===== config.mk =====
export PLATFORM = ihp-sg13g2
export DESIGN_NAME = lsq_alloc
export DESIGN_NICKNAME = d
export VERILOG_FILES = /design/src/rtl/lsq_pkg.sv /design/src/rtl/lsq_alloc_prefix.sv /design/src/rtl/lsq_alloc.sv
export SDC_FILE = /design/constraint.sdc
export NUM_CORES = 1
export LEC_CHECK = 0
export BUFFER_PORTS_ARGS = -buffer_cell sg13g2_buf_2
export CAP_MARGIN = 20
export CORE_ASPECT_RATIO = 0.75
export CORE_UTILIZATION = 30
export DETAILED_ROUTE_END_ITERATION = 16
export PLACE_DENSITY = 0.61
export SYNTH_ARGS = -nofsm -noshare
export SYNTH_HDL_FRONTEND = slang
export SYNTH_SLANG_ARGS = --single-unit

===== constraint.sdc =====
create_clock -name clk -period 2.7 [get_ports clk]
set_clock_uncertainty 0.2 [all_clocks]
set_input_delay 0.81 -clock clk [delete_from_list [all_inputs] [get_ports clk]]
set_output_delay 0.81 -clock clk [all_outputs]
set_load 0.05 [all_outputs]

===== src/rtl/lsq_pkg.sv =====
// lsq_pkg: shared LSQ sizing constants, tag type and wrapped-occupancy helper
package lsq_pkg;

    localparam int LSQ_DEPTH = 32;
    localparam int LSQ_AW    = 5;

    // {wrap, index}; the wrap bit distinguishes full from empty when indices match
    typedef logic [LSQ_AW:0] lsq_tag_t;

    function automatic lsq_tag_t lsq_occ(input lsq_tag_t tail, input lsq_tag_t head);
        return tail - head;
    endfunction

endpackage


===== src/rtl/lsq_alloc_prefix.sv =====
// lsq_alloc_prefix: slot-ordered tag offsets and request count for three slots
module lsq_alloc_prefix (
    input  logic [2:0] req,
    output logic [1:0] off0,
    output logic [1:0] off1,
    output logic [1:0] off2,
    output logic [1:0] nreq
);

    // Each slot's offset is the number of enabled slots ahead of it
    always_comb begin
        off0 = 2'd0;
        off1 = {1'b0, req[0]};
        off2 = {1'b0, req[0]} + {1'b0, req[1]};
        nreq = off2 + {1'b0, req[2]};
    end

endmodule


===== src/rtl/lsq_alloc.sv =====
// lsq_alloc: in-order LSQ tag allocator with retirement, flush rewind and overflow error
module lsq_alloc
    import lsq_pkg::*;
#(
    parameter int DEPTH = LSQ_DEPTH,
    parameter int AW    = LSQ_AW
) (
    input  logic          clk,
    input  logic          rst,
    input  logic          stall,
    input  logic          except,
    input  logic          req0_en,
    input  logic          req1_en,
    input  logic          req2_en,
    input  logic [1:0]    ret_cnt,
    output logic          do_stall,
    output logic          p0_en,
    output logic          p1_en,
    output logic          p2_en,
    output logic [AW:0]   p0_LSQ,
    output logic [AW:0]   p1_LSQ,
    output logic [AW:0]   p2_LSQ,
    output logic [AW:0]   head_out,
    output logic [AW:0]   tail_out,
    output logic [AW:0]   free_cnt,
    output logic          empty,
    output logic          full,
    output logic          err
);

    logic [AW:0] head, tail, occ, head_nxt;
    logic [1:0]  off0, off1, off2, nreq;
    logic [2:0]  req;
    logic        grant, over;

    assign req      = {req2_en, req1_en, req0_en};
    assign head_out = head;
    assign tail_out = tail;

    lsq_alloc_prefix u_prefix (
        .req  (req),
        .off0 (off0),
        .off1 (off1),
        .off2 (off2),
        .nreq (nreq)
    );

    // Status from registered pointers only; retirement this cycle never frees room early
    always_comb begin
        occ      = lsq_occ(tail, head);
        free_cnt = (AW+1)'(DEPTH) - occ;
        empty    = occ == '0;
        full     = occ == (AW+1)'(DEPTH);
        do_stall = (AW+1)'(nreq) > free_cnt;
        grant    = !stall && !except && !do_stall && nreq != 2'd0;
        over     = (AW+1)'(ret_cnt) > occ;
        head_nxt = head + (over ? occ : (AW+1)'(ret_cnt));
    end

    // Pointers, sticky error and one-cycle grant registers; a flush rewinds tail to the new head
    always_ff @(posedge clk or negedge rst) begin
        if (!rst) begin
            head   <= '0;
            tail   <= '0;
            err    <= 1'b0;
            p0_en  <= 1'b0;
            p1_en  <= 1'b0;
            p2_en  <= 1'b0;
            p0_LSQ <= '0;
            p1_LSQ <= '0;
            p2_LSQ <= '0;
        end else begin
            head   <= head_nxt;
            tail   <= except ? head_nxt : grant ? tail + (AW+1)'(nreq) : tail;
            err    <= err | over;
            p0_en  <= grant & req[0];
            p1_en  <= grant & req[1];
            p2_en  <= grant & req[2];
            p0_LSQ <= (grant & req[0]) ? tail + (AW+1)'(off0) : '0;
            p1_LSQ <= (grant & req[1]) ? tail + (AW+1)'(off1) : '0;
            p2_LSQ <= (grant & req[2]) ? tail + (AW+1)'(off2) : '0;
        end
    end

endmodule


* Word level (Yosys, flattened, before mapping)
Cells that the tools add are included.
** Operators by class
- Add/subtract/negate cells :: 8
- Multiply operators :: 0
- Divide/modulo/power cells :: 0
- $lt $le $gt $ge :: 2
- Equal/unequal tests :: 1
- Shift-type cells :: 0
- Muxes and demuxes :: 6
- Bitwise gates (word level) :: 4
- Reduce and logical (&&, ||, !) cells :: 9
** Operators with widths (count)
- 2-to-1 mux 6 bit :: 6
- adder 6 x 2 -> 6 bit :: 2
- greater-than comparator 2 x 6 -> 1 bit :: 2
- adder 6 x 1 -> 6 bit :: 1
- adder 6 bit :: 1
- == test 6 bit, second input constant :: 1
- logical NOT 6 bit :: 1
- subtractor 6 bit :: 1
- subtractor 6 bit, first input constant :: 1
- nonzero test 2 bit :: 2
- bitwise AND 1 bit :: 3
- logical AND 1 bit :: 3
- logical NOT 1 bit :: 3
- adder 1 x 1 -> 2 bit :: 1
- adder 2 x 1 -> 2 bit :: 1
- OR 1 bit :: 1
** Word-level totals
- Register bits after elaboration :: 34
- Latch bits :: 0
- Bits in writable memories :: 0
- ROM bits :: 0
- Input bits :: 9
- Output and inout port bits :: 43
- Word-level logic and storage cells :: 39
- Memories :: 0

* Longest topological paths before layout
Gate-level depths: netlist of the first run.
- Word-level depth :: 8
- Mapped depth :: 11
- Depth with buffers taken out :: 9

* By module
From an unflattened synthesis of the first run, not the netlist that was laid out.
** Unflattened totals
- Cell total of the unflattened synthesis :: 263
- Area, all modules :: 4136.7 µm²
** By module, submodules not included
- lsq_alloc :: instances 1, cells an instance 252, area each 4038.7 µm², sequential area each 1665.6 µm²
- lsq_alloc_prefix :: instances 1, cells an instance 11, area each 98.0 µm², sequential area each 0.0 µm²

* Worst setup path before layout of the first run
OpenSTA, ideal clock, no wires.
- Path kind :: in2out
- From :: in req1_en
- To :: out do_stall
- Arrival time :: 1.963 ns
- Data required time :: 1.690 ns
- Slack :: -0.273 ns
- Stages :: 7
- Path buffers :: 1
- Cells stage by stage :: buf_2 xnor2_1 xnor2_1 a21oi_1 nor4_1 a21oi_1 nor4_2
** Between the ends
- Word-level cells in the longest chain between the ends :: 3
** Ends and longest elaborated chain
- from (decl) :: line lsq_alloc.sv:13 : input logic req1_en,
- adder 1 x 1 -> 2 bit :: line lsq_alloc_prefix.sv:14 : off2 = {1'b0, req[0]} + {1'b0, req[1]};
- adder 2 x 1 -> 2 bit :: line lsq_alloc_prefix.sv:15 : nreq = off2 + {1'b0, req[2]};
- greater-than comparator 2 x 6 -> 1 bit :: line lsq_alloc.sv:54 : do_stall = (AW+1)'(nreq) > free_cnt;
- to (decl) :: line lsq_alloc.sv:16 : output logic do_stall,
No other way between the ends.

* Final worst setup path of the first run
- From :: in req2_en
- To :: out do_stall
** Between the ends
- Word-level cells in the longest chain between the ends :: 2
** Ends and longest elaborated chain
- from (decl) :: line lsq_alloc.sv:14 : input logic req2_en,
- adder 2 x 1 -> 2 bit :: line lsq_alloc_prefix.sv:15
- greater-than comparator 2 x 6 -> 1 bit :: line lsq_alloc.sv:54
No other way between the ends.

==> results of run 1 <==
==> metal layers <==
metal,GRT usage,share of wire,vias up
Metal1,-,-,1019
Metal4,0,0.0065,0
Metal2,0.1162,0.51,812
Metal5,0,0,-
Metal3,0.09033,0.48,17
==> final cells by class <==
type / count / area [um^2]
Timing Repair Buffer: 91 / 841.9
Clock inverter: 6 / 32.66
Sequential cell: 34 / 1667
Fill cell: 811 / 7575
Inverter: 8 / 43.55
Clock buffer: 9 / 130.6
Multi-Input combinational cell: 188 / 2047
==> state kept, by name, indices dropped and copies added, names as in the netlist <==
| signal | cells |
|---|---|
| err | 1 |
| p0_en | 1 |
| head_out | 6 |
| p1_LSQ | 6 |
| p2_LSQ | 6 |
| p1_en | 1 |
| p2_en | 1 |
| p0_LSQ | 6 |
| tail_out | 6 |
==> synth_stat cells, drive strengths merged <==
cell and count:
and2 13, buf 12, nor2 28, nand3b 2
mux2 5, xnor2 23, nand2b 11, nand4 2
nor4 9, nor2b 11, inv 8, xor2 11
a221oi 7, or2 6, and3 4, a21oi 11
o21ai 9, nand2 20, a22oi 1, or3 1
nand3 8, dfrbpq 34, nor3 6
==> critical path, delay by kind of cell <==
| kind | cells | cell delay (ps) |
|---|---|---|
| AND/OR/NAND/NOR | 2 | 330 |
| buffers and inverters | 2 | 190 |
| AO/OA/AOI/OAI | 2 | 160 |
| XOR/XNOR | 2 | 210 |
==> kinds of logic after synthesis <==
family | count (synthesis)
flip-flops | 34
multiplexers | 5
buffers and inverters | 20
XOR/XNOR | 34
AO/OA/AOI/OAI | 28
AND/OR/NAND/NOR | 121
==> report_power, final <==
group / internal [mW] / total, mW / switching [mW]
Sequential: 0.861 / 0.965 / 0.104
Combinational: 0.687 / 1.81 / 1.12
Clock: 0.129 / 0.254 / 0.125
Total: 1.68 / 3.03 / 1.35
==> worst paths after layout <==
kind | startpoint | endpoint | slack [ps] | cells past startpoint
worst max-delay path | req2_en | do_stall | -10 | 8
worst max register to register | head_out[5]$_DFF_PN0_ | tail_out[5]$_DFFE_PN0P_ | 230 | 17
min in group asynchronous | rst | p1_LSQ[1]$_DFF_PN0_ | 600 | 1
worst min-delay path | err$_DFF_PN0_ | err$_DFF_PN0_ | 120 | 1
worst min register to register | err$_DFF_PN0_ | err$_DFF_PN0_ | 120 | 1
max in group asynchronous | rst | head_out[3]$_DFF_PN0_ | 1210 | 3
==> metrics by stage <==
| stage | cells | setup TNS (ps) | instance area [um^2] |
|---|---|---|---|
| global route | 336 | -173.3 | 4763 |
| finish | 336 | -12.70 | 4763 |
| detailed placement | 306 | -141.5 | 4355 |
| CTS | 321 | -30.32 | 4632 |
| floorplan | 242 | -227.9 | 3914 |
| global placement | 306 | -100.4 | 4355 |
==> layout by cell type, fill, tap and decap left out <==
master / netlist / final
nor2b_2: 3 / 5
nor2b_1: 8 / 6
nand2_1: 18 / 18
nand2b_2: 1 / 1
or2_2: 2 / 2
and3_1: 3 / 3
and2_1: 13 / 13
buf_8: 2 / 3
a221oi_1: 7 / 7
a22oi_1: 1 / 1
xor2_1: 11 / 11
nand2b_1: 10 / 10
dfrbpq_1: 34 / 33
or3_2: 1 / 1
a21oi_1: 10 / 7
buf_4: 1 / 9
o21ai_1: 9 / 9
nand3b_1: 2 / 2
buf_2: 3 / 52
nor2_1: 28 / 26
a21oi_2: 1 / 4
nor2_2: 0 / 2
or2_1: 4 / 4
nand4_1: 2 / 2
nand3_1: 8 / 8
inv_1: 8 / 14
xnor2_1: 23 / 23
nor4_2: 2 / 3
and3_2: 1 / 1
dfrbpq_2: 0 / 1
buf_16: 1 / 1
nor3_1: 5 / 4
buf_1: 5 / 35
nor4_1: 7 / 6
mux2_1: 5 / 5
nor3_2: 1 / 2
nand2_2: 2 / 2
==> what timing repair did <==
action,4_1_cts,5_1_grt
setup endpoints to repair,1,3
pin swaps,4,4
resized for setup,12,5
setup buffers,0,15
hold buffers,0,0
hold endpoints to repair,0,0
==> impl_metrics.env, run 1 <==
export IMPL_outcome="finished with violations"
export IMPL_violations_in_the_final_reports="setup timing"
export IMPL_synth_top_cells_by_area="dfrbpq_1, xnor2_1, nor2_1, xor2_1, nand2_1"
export IMPL_maxCapViolations=0
export IMPL_synth_xor_xnor_area_share=0.1273
export IMPL_simple_logic_cell_fraction_of_the_synthesized_area=0.2873
export IMPL_cts_root_to_sink_buffers=2
export IMPL_p_leak_nw=496.0
export IMPL_clkLatencyLatePin_ps=230
export IMPL_syn_cell_area_um2=3877
export IMPL_max_stage_delay_ps=190
export IMPL_finalHoldViolations=0
export IMPL_final_min_period_over_clock_period=1.005
export IMPL_synth_compound_gate_area_share=0.07720
export IMPL_grt_overflow=0
export IMPL_gp_congestion=0.4920
export IMPL_whs_ps=119.7
export IMPL_clockRootBuffer="buf_4"
export IMPL_design_final_nets=341
export IMPL_metal2_length_mm=4.241
export IMPL_postLayoutSetupSlackWorst_ps=-12.70
export IMPL_synth_cells=242
export IMPL_routed_length_on_metal4_um=54
export IMPL_hp_class="register to register"
export IMPL_floorplan_initialDensity=0.3143
export IMPL_worstSetupPathType="input pin to output port"
export IMPL_setup_viol_count_final=1
export IMPL_synth_lib_cells_used_distinct=35
export IMPL_critPathMaxFanout=3
export IMPL_portion_of_netlist_area_occupied_by_mux_cells=0.02340
export IMPL_wl_per_cell_um=24.63
export IMPL_power_density_over_the_cells_nw_per_um2=635.9
export IMPL_synth_sequential_area_ratio=0.4296
export IMPL_worst_endpoint_arrival_ps=1700
export IMPL_routed_wl_mm=8.276
export IMPL_grt_pass1_wl_mm=12.69
export IMPL_start_kind="input pin"
export IMPL_total_power_mw=3.029
export IMPL_crit_path_time_final_ps=2713
export IMPL_yosys_warnings=1
export IMPL_portBuffers=51
export IMPL_synth_comb_area_leader="simple AND/OR/NAND/NOR gates"
export IMPL_htree_levels=3
export IMPL_detail_route_first_pass_iterations=4
export IMPL_cts_tree="done"
export IMPL_tapcell_cnt=0
export IMPL_die_height_um=133.5
export IMPL_metal3WireLength_mm=3.980
export IMPL_critPathCaptureType="output port"
export IMPL_finish_utilization=0.3860
export IMPL_grt_setup_unrepaired="true"
export IMPL_area_growth_syn_to_layout_pct=22.84
export IMPL_flip_flop_and_latch_count_after_synthesis=34
export IMPL_drc_errors=0
export IMPL_floorplan_core_area_um2=12340
export IMPL_grt_antenna_before_repair=0
export IMPL_boundaryPins=52
export IMPL_timing_slew_headroom=0.9110
export IMPL_synth_largest_type_area_fraction=0.4296
export IMPL_postRouteAntennaNets=0
export IMPL_dieWidth_um=166.3
export IMPL_postSynthNetCount=251
export IMPL_peakVddDrop_mv=2.738
export IMPL_die_area_um2=22190
export IMPL_vias_per_cell=5.500
export IMPL_final_max_slew_violation_count=0
export IMPL_via_count=1848
export IMPL_worst_slew_pin_slew_ps=223.3
export IMPL_total_global_routing_track_utilization=0.05092
export IMPL_worst_path_max_delay_cell="nor4_2"
export IMPL_cts_buffers=9
export IMPL_number_of_max_fanout_violations_in_the_final_report=0
export IMPL_cp_data_required_time_ps=1690
export IMPL_layout_cell_share_with_drive_strength_beyond_1=0.2649
export IMPL_drt_iter0_drc=115
export IMPL_preCtsSetupSlack_ps=-141.5
export IMPL_clk_transition_reported_paths_ps=40
export IMPL_critical_path_cell_chain="buf_16, xnor2_1, xnor2_1, o21ai_1, nor4_2, a21oi_2, nor4_2, buf_8"
export IMPL_place_detailed_hpwl_mm=6.412
export IMPL_placementRows=25
export IMPL_syn_area_per_cell_um2=16.02
export IMPL_antennaDiodeCount=0
export IMPL_achievable_frequency_mhz=368.6
export IMPL_grt_max_degree=9
export IMPL_grt_pass1_vias=2011
export IMPL_clock_sinks=34
export IMPL_yosys_area_top_type="dfrbpq_1"
No activity file was read; power rests on OpenSTA's default activity.
==> run 2, diff against run 1 <==
--- a/config.mk
+++ b/config.mk
@@ -8,6 +8,7 @@
 export BUFFER_PORTS_ARGS = -buffer_cell sg13g2_buf_2
 export CAP_MARGIN = 20
 export CORE_ASPECT_RATIO = 0.75
+export CORE_MARGIN = 25
 export CORE_UTILIZATION = 30
 export DETAILED_ROUTE_END_ITERATION = 16
 export PLACE_DENSITY = 0.61
==> run 2 against run 1 <==
  * The run still ends with setup timing unresolved
  * Maximum frequency fell by 1.2%
  * Via count decreased by 2.7%
  * Sequential share of layout area grew 0.75 points
  * Combinational power fell by 6%
  * Die area is 21% higher
  * Sequential power about the same
  * Largest power group unchanged
  * Non-clock buffer count is 12 lower
  * Critical path depth unchanged
  * Core utilization fell by 0.81 points
==> impl_metrics.env, run 2 (synthesis gave the netlist of run 1 again) <==
export IMPL_mostFrequentLayoutCell="buf_2"
export IMPL_cts_tree="done"
export IMPL_drc_errors=0
export IMPL_cts_buffers=9
export IMPL_whs_ps=81.26
export IMPL_floorplan_initialDensity=0.3143
export IMPL_clk_transition_reported_paths_ps=40
export IMPL_clock_sinks=34
export IMPL_regToRegSetupSlack_ps=480
export IMPL_dieWidth_um=181.3
export IMPL_ff2ff_path_depth=11
export IMPL_via_count=1798
export IMPL_critPathCaptureType="output port"
export IMPL_critPathMaxFanout=3
export IMPL_most_common_layout_cells="buf_2, dfrbpq_1, nor2_1"
export IMPL_clkLatencyLatePin_ps=220
export IMPL_power_density_over_the_cells_nw_per_um2=626.4
export IMPL_floorplan_core_area_um2=12340
export IMPL_outcome="finished with violations"
export IMPL_crit_path_time_final_ps=2745
export IMPL_portBuffers=51
export IMPL_share_comb_of_total_power=0.584
export IMPL_die_area_um2=26910
export IMPL_postRouteAntennaNets=0
export IMPL_worstSetupPathType="input pin to output port"
export IMPL_worst_slew_pin_slew_ps=232.3
export IMPL_violations_in_the_final_reports="setup timing"
export IMPL_maxCapViolations=0
export IMPL_finalHoldViolations=0
export IMPL_peakVddDrop_mv=4.790
export IMPL_routed_length_on_metal4_um=31
export IMPL_routed_wl_mm=8.292
export IMPL_grt_overflow=0
export IMPL_layout_cell_share_with_drive_strength_beyond_1=0.2747
export IMPL_detail_route_first_pass_iterations=4
export IMPL_holdPathEnd="err$_DFF_PN0_"
export IMPL_die_height_um=148.5
export IMPL_worst_endpoint_arrival_ps=1730
export IMPL_place_detailed_hpwl_mm=6.685
export IMPL_tapcell_cnt=0
export IMPL_postLayoutSetupSlackWorst_ps=-44.53
export IMPL_total_power_mw=2.921
export IMPL_internal_power_mw=1.612
export IMPL_sw_frac_of_total=0.4480
export IMPL_hold_path_startpoint="err$_DFF_PN0_"
export IMPL_regToRegStartpoint="tail_out[0]$_DFFE_PN0P_"
export IMPL_grt_max_degree=9
export IMPL_vias_per_cell=5.549
export IMPL_hp_class="register to register"
export IMPL_antennaDiodeCount=0
export IMPL_wl_per_cell_um=25.59
export IMPL_power_share_sequential=0.330
export IMPL_gp_congestion=0.4840
export IMPL_cpLargestDelayFamily="simple AND/OR/NAND/NOR gates"
export IMPL_worst_path_max_delay_cell="nor4_2"
export IMPL_critical_path_cell_chain="buf_16, xnor2_1, xnor2_1, a21oi_2, nor4_2, a21oi_2, nor4_2, buf_8"
export IMPL_grt_pass1_vias=2005
export IMPL_max_stage_delay_ps=190
export IMPL_htree_levels=3
export IMPL_cts_root_to_sink_buffers=2
export IMPL_number_of_max_fanout_violations_in_the_final_report=0
export IMPL_metal2_length_mm=4.164
export IMPL_setup_viol_count_final=1
export IMPL_cts_hold_buffers_added=0
export IMPL_design_final_nets=329
export IMPL_drt_iter0_drc=84
export IMPL_grt_setup_unrepaired="true"
export IMPL_critical_path_reg2reg_endpoint="p0_LSQ[2]$_DFF_PN0_"
export IMPL_clockPowerShare=0.085
export IMPL_cp_data_required_time_ps=1690
export IMPL_area_growth_syn_to_layout_pct=20.26
export IMPL_achievable_frequency_mhz=364.4
export IMPL_grt_antenna_before_repair=0
export IMPL_clockRootBuffer="buf_4"
export IMPL_boundaryPins=52
export IMPL_p_leak_nw=497.4
export IMPL_path_buf_inv=2
export IMPL_total_global_routing_track_utilization=0.04285
export IMPL_timing_slew_headroom=0.9073
export IMPL_min_path_cells=1
export IMPL_grt_pass1_wl_mm=12.85
export IMPL_final_min_period_over_clock_period=1.016
export IMPL_p_switching_mw=1.308
export IMPL_metal3WireLength_mm=4.095
export IMPL_final_max_slew_violation_count=0
export IMPL_start_kind="input pin"
export IMPL_placementRows=25
-- run 2: routing by layer --
metal,vias up,part of all wire,GRT usage
Metal1,995,-,-
Metal2,793,0.50,0.09517
Metal3,10,0.49,0.07795
Metal4,0,0.0037,0
Metal5,-,0,0
-- run 2: cell type report --
| type | count | area [um^2] |
|---|---|---|
| flip-flops and latches | 34 | 1667 |
| repair buffers | 79 | 740.3 |
| clock inverters | 6 | 32.66 |
| inverters | 8 | 43.55 |
| fillers | 819 | 7675 |
| clock buffers | 9 | 130.6 |
| multi-input cells | 188 | 2048 |
-- run 2: worst max path at each step --
| stage | from | end | slack, ps | depth (start not counted) |
|---|---|---|---|---|
| 2_1_floorplan | req1_en | do_stall | -230 | 7 |
| 3_3_place_gp | req2_en | do_stall | -100 | 8 |
| 3_5_place_dp | req2_en | do_stall | -140 | 9 |
| 4_1_cts | req1_en | do_stall | -60 | 8 |
| 5_1_grt | req1_en | do_stall | -120 | 8 |
| 6_report | req1_en | do_stall | -40 | 8 |
-- run 2: repair_timing --
action / in CTS / in global routing
endpoints found under the setup margin: 2 / 3
resized for setup: 12 / 4
setup buffers: 3 / 2
pin swaps: 8 / 6
-- run 2: power groups by stage --
stage	registers, mW	logic, mW	clock network, mW
global placement	0.968	1.64	0
floorplan	1.14	1.10	0
CTS	0.963	1.71	0.261
detailed placement	0.971	1.65	0
finish	0.965	1.71	0.249
global route	0.982	1.86	0.283
-- run 2: per-stage QoR --
step / cell area, um^2 / utilization / TNS [ps] / worst slack [ps] / std cells
final: 4663 / 0.3779 / -44.53 / -44.53 / 324
after global routing: 4663 / 0.3779 / -137.0 / -117.7 / 324
after CTS: 4629 / 0.3751 / -56.06 / -56.06 / 322
after detailed placement: 4340 / 0.3518 / -136.6 / -136.6 / 304
after global placement: 4340 / 0.3518 / -97.04 / -97.04 / 304
after floorplan: 3914 / - / -227.9 / -227.9 / 242
==> run 3, diff against run 2 <==
--- a/config.mk
+++ b/config.mk
@@ -12,6 +12,7 @@
 export CORE_UTILIZATION = 30
 export DETAILED_ROUTE_END_ITERATION = 16
 export PLACE_DENSITY = 0.61
+export RECOVER_POWER = 25
 export SYNTH_ARGS = -nofsm -noshare
 export SYNTH_HDL_FRONTEND = slang
 export SYNTH_SLANG_ARGS = --single-unit
==> run 3 against run 2 <==
  * Non-clock buffer count unchanged
  * Die area unchanged
  * Global-route usage unchanged
  * The flow still finishes with violations (setup timing)
  * Critical path type unchanged
==> impl_metrics.env, run 3 (synthesis gave the netlist of run 1 again) <==
export IMPL_outcome="finished with violations"
export IMPL_violations_in_the_final_reports="setup timing"
export IMPL_worst_endpoint_arrival_ps=1730
export IMPL_worst_slew_pin_slew_ps=232.4
export IMPL_number_of_max_fanout_violations_in_the_final_report=0
export IMPL_maxCapViolations=0
export IMPL_metal3WireLength_mm=4.101
export IMPL_floorplan_core_area_um2=12340
export IMPL_timing_slew_headroom=0.9073
export IMPL_cp_data_required_time_ps=1690
export IMPL_postRouteAntennaNets=0
export IMPL_routed_length_on_metal4_um=26
export IMPL_tapcell_cnt=0
export IMPL_detail_route_first_pass_iterations=4
export IMPL_cts_root_to_sink_buffers=2
export IMPL_place_detailed_hpwl_mm=6.685
export IMPL_power_share_sequential=0.330
export IMPL_preCtsSetupSlack_ps=-136.6
export IMPL_grt_pass1_vias=2005
export IMPL_setup_viol_count_final=1
export IMPL_clockPowerShare=0.085
export IMPL_postLayoutSetupSlackWorst_ps=-40.44
export IMPL_finalHoldViolations=0
export IMPL_design_final_nets=329
export IMPL_grt_pass1_wl_mm=12.85
export IMPL_p_switching_mw=1.309
export IMPL_hold_path_startpoint="err$_DFF_PN0_"
export IMPL_worst_path_max_delay_cell="nor4_2"
export IMPL_total_global_routing_track_utilization=0.04285
export IMPL_most_common_layout_cells="buf_2, dfrbpq_1, nor2_1"
export IMPL_clockRootBuffer="buf_4"
export IMPL_critical_path_reg2reg_endpoint="p0_LSQ[2]$_DFF_PN0_"
export IMPL_htree_levels=3
export IMPL_mostFrequentLayoutCell="buf_2"
export IMPL_clk_transition_reported_paths_ps=40
export IMPL_wl_per_cell_um=25.62
export IMPL_grt_setup_unrepaired="true"
export IMPL_die_height_um=148.5
export IMPL_final_min_period_over_clock_period=1.015
export IMPL_internal_power_mw=1.611
export IMPL_finalSetupTns_ps=-40.44
export IMPL_hp_class="register to register"
export IMPL_startpoint="req1_en"
export IMPL_max_stage_delay_ps=190
export IMPL_layout_cell_share_with_drive_strength_beyond_1=0.2685
export IMPL_clock_sinks=34
export IMPL_gp_congestion=0.4840
export IMPL_sequential_cell_area_um2=1667
export IMPL_ff2ff_path_depth=11
export IMPL_placementRows=25
export IMPL_holdPathEnd="err$_DFF_PN0_"
export IMPL_die_area_um2=26910
export IMPL_metal2_length_mm=4.173
export IMPL_worstSetupPathType="input pin to output port"
export IMPL_cts_buffers=9
export IMPL_fillers=820
export IMPL_critPathMaxFanout=3
export IMPL_cts_tree="done"
export IMPL_final_max_slew_violation_count=0
export IMPL_power_density_over_the_cells_nw_per_um2=626.9
export IMPL_p_leak_nw=497.3
export IMPL_drc_errors=0
export IMPL_dieWidth_um=181.3
export IMPL_multi_input_area_um2=2048
export IMPL_share_comb_of_total_power=0.584
export IMPL_clkLatencyLatePin_ps=220
export IMPL_regToRegSetupSlack_ps=490
export IMPL_grt_antenna_before_repair=0
export IMPL_achievable_frequency_mhz=364.9
export IMPL_antennaDiodeCount=0
export IMPL_critical_path_cell_chain="buf_16, xnor2_1, xnor2_1, a21oi_2, nor4_2, a21oi_2, nor4_2, buf_8"
export IMPL_sw_frac_of_total=0.4481
export IMPL_boundaryPins=52
export IMPL_area_growth_syn_to_layout_pct=20.17
export IMPL_floorplan_initialDensity=0.3143
export IMPL_regToRegStartpoint="tail_out[0]$_DFFE_PN0P_"
export IMPL_cts_hold_buffers_added=0
export IMPL_grt_overflow=0
export IMPL_highest_signal_layer="Metal4"
export IMPL_vias_per_cell=5.577
export IMPL_grt_max_degree=9
export IMPL_finish_utilization=0.3776
export IMPL_via_count=1807
export IMPL_start_kind="input pin"
export IMPL_portBuffers=51
export IMPL_min_path_cells=1
export IMPL_peakVddDrop_mv=4.746
export IMPL_drt_iter0_drc=95
export IMPL_routed_wl_mm=8.300
export IMPL_critPathCaptureType="output port"
export IMPL_crit_path_time_final_ps=2740
==> run 3: cell type report <==
type	count	share of cell area
clock buffer	9	0.02804
timing repair buffer	79	0.1581
inverter	8	0.009346
clock inverter	6	0.007009
sequential	34	0.3579
multi-input combinational	188	0.4396
==> run 3: worst max-delay path by stage <==
stage	slack, ps	cells past startpoint	endpoint
floorplan	-230	7	do_stall
global placement	-100	8	do_stall
detailed placement	-140	9	do_stall
CTS	-60	8	do_stall
global route	-120	8	do_stall
finish	-40	8	do_stall
==> run 3: repair_timing <==
action / 4_1_cts / 5_1_grt
resized for setup: 12 / 4
pin swaps: 8 / 6
setup endpoints to repair: 2 / 3
setup buffers: 3 / 2
==> run 3: metrics by stage <==
stage	total power [mW]	hold WS, ps	instance area (um^2)	instances
after floorplan	2.242	219.7	3914	242
after global placement	2.606	75.03	4340	304
after detailed placement	2.622	77.72	4340	304
after CTS	2.932	85.54	4629	322
after global routing	3.128	94.59	4659	324
final	2.921	81.55	4659	324
==> run 3: worst max-delay path, delay by kind of cell <==
| family | cells | cell delay [ps] |
|---|---|---|
| simple gates | 2 | 330 |
| xor+xnor | 2 | 250 |
| compound gates | 2 | 150 |
| buf+inv | 2 | 200 |
==> run 3: power by group through the flow <==
stage	Clock (mW)	Sequential [mW]	Combinational (mW)
final	0.250	0.965	1.71
after global routing	0.283	0.982	1.86
after CTS	0.261	0.963	1.71
after detailed placement	0	0.971	1.65
after global placement	0	0.968	1.64
after floorplan	0	1.14	1.10
==> run 3: per-layer routing <==
metal   track usage  vias up
Metal1            -      994
Metal2      0.09517      801
Metal3      0.07795       12
Metal4            0        0
Metal5            0        -
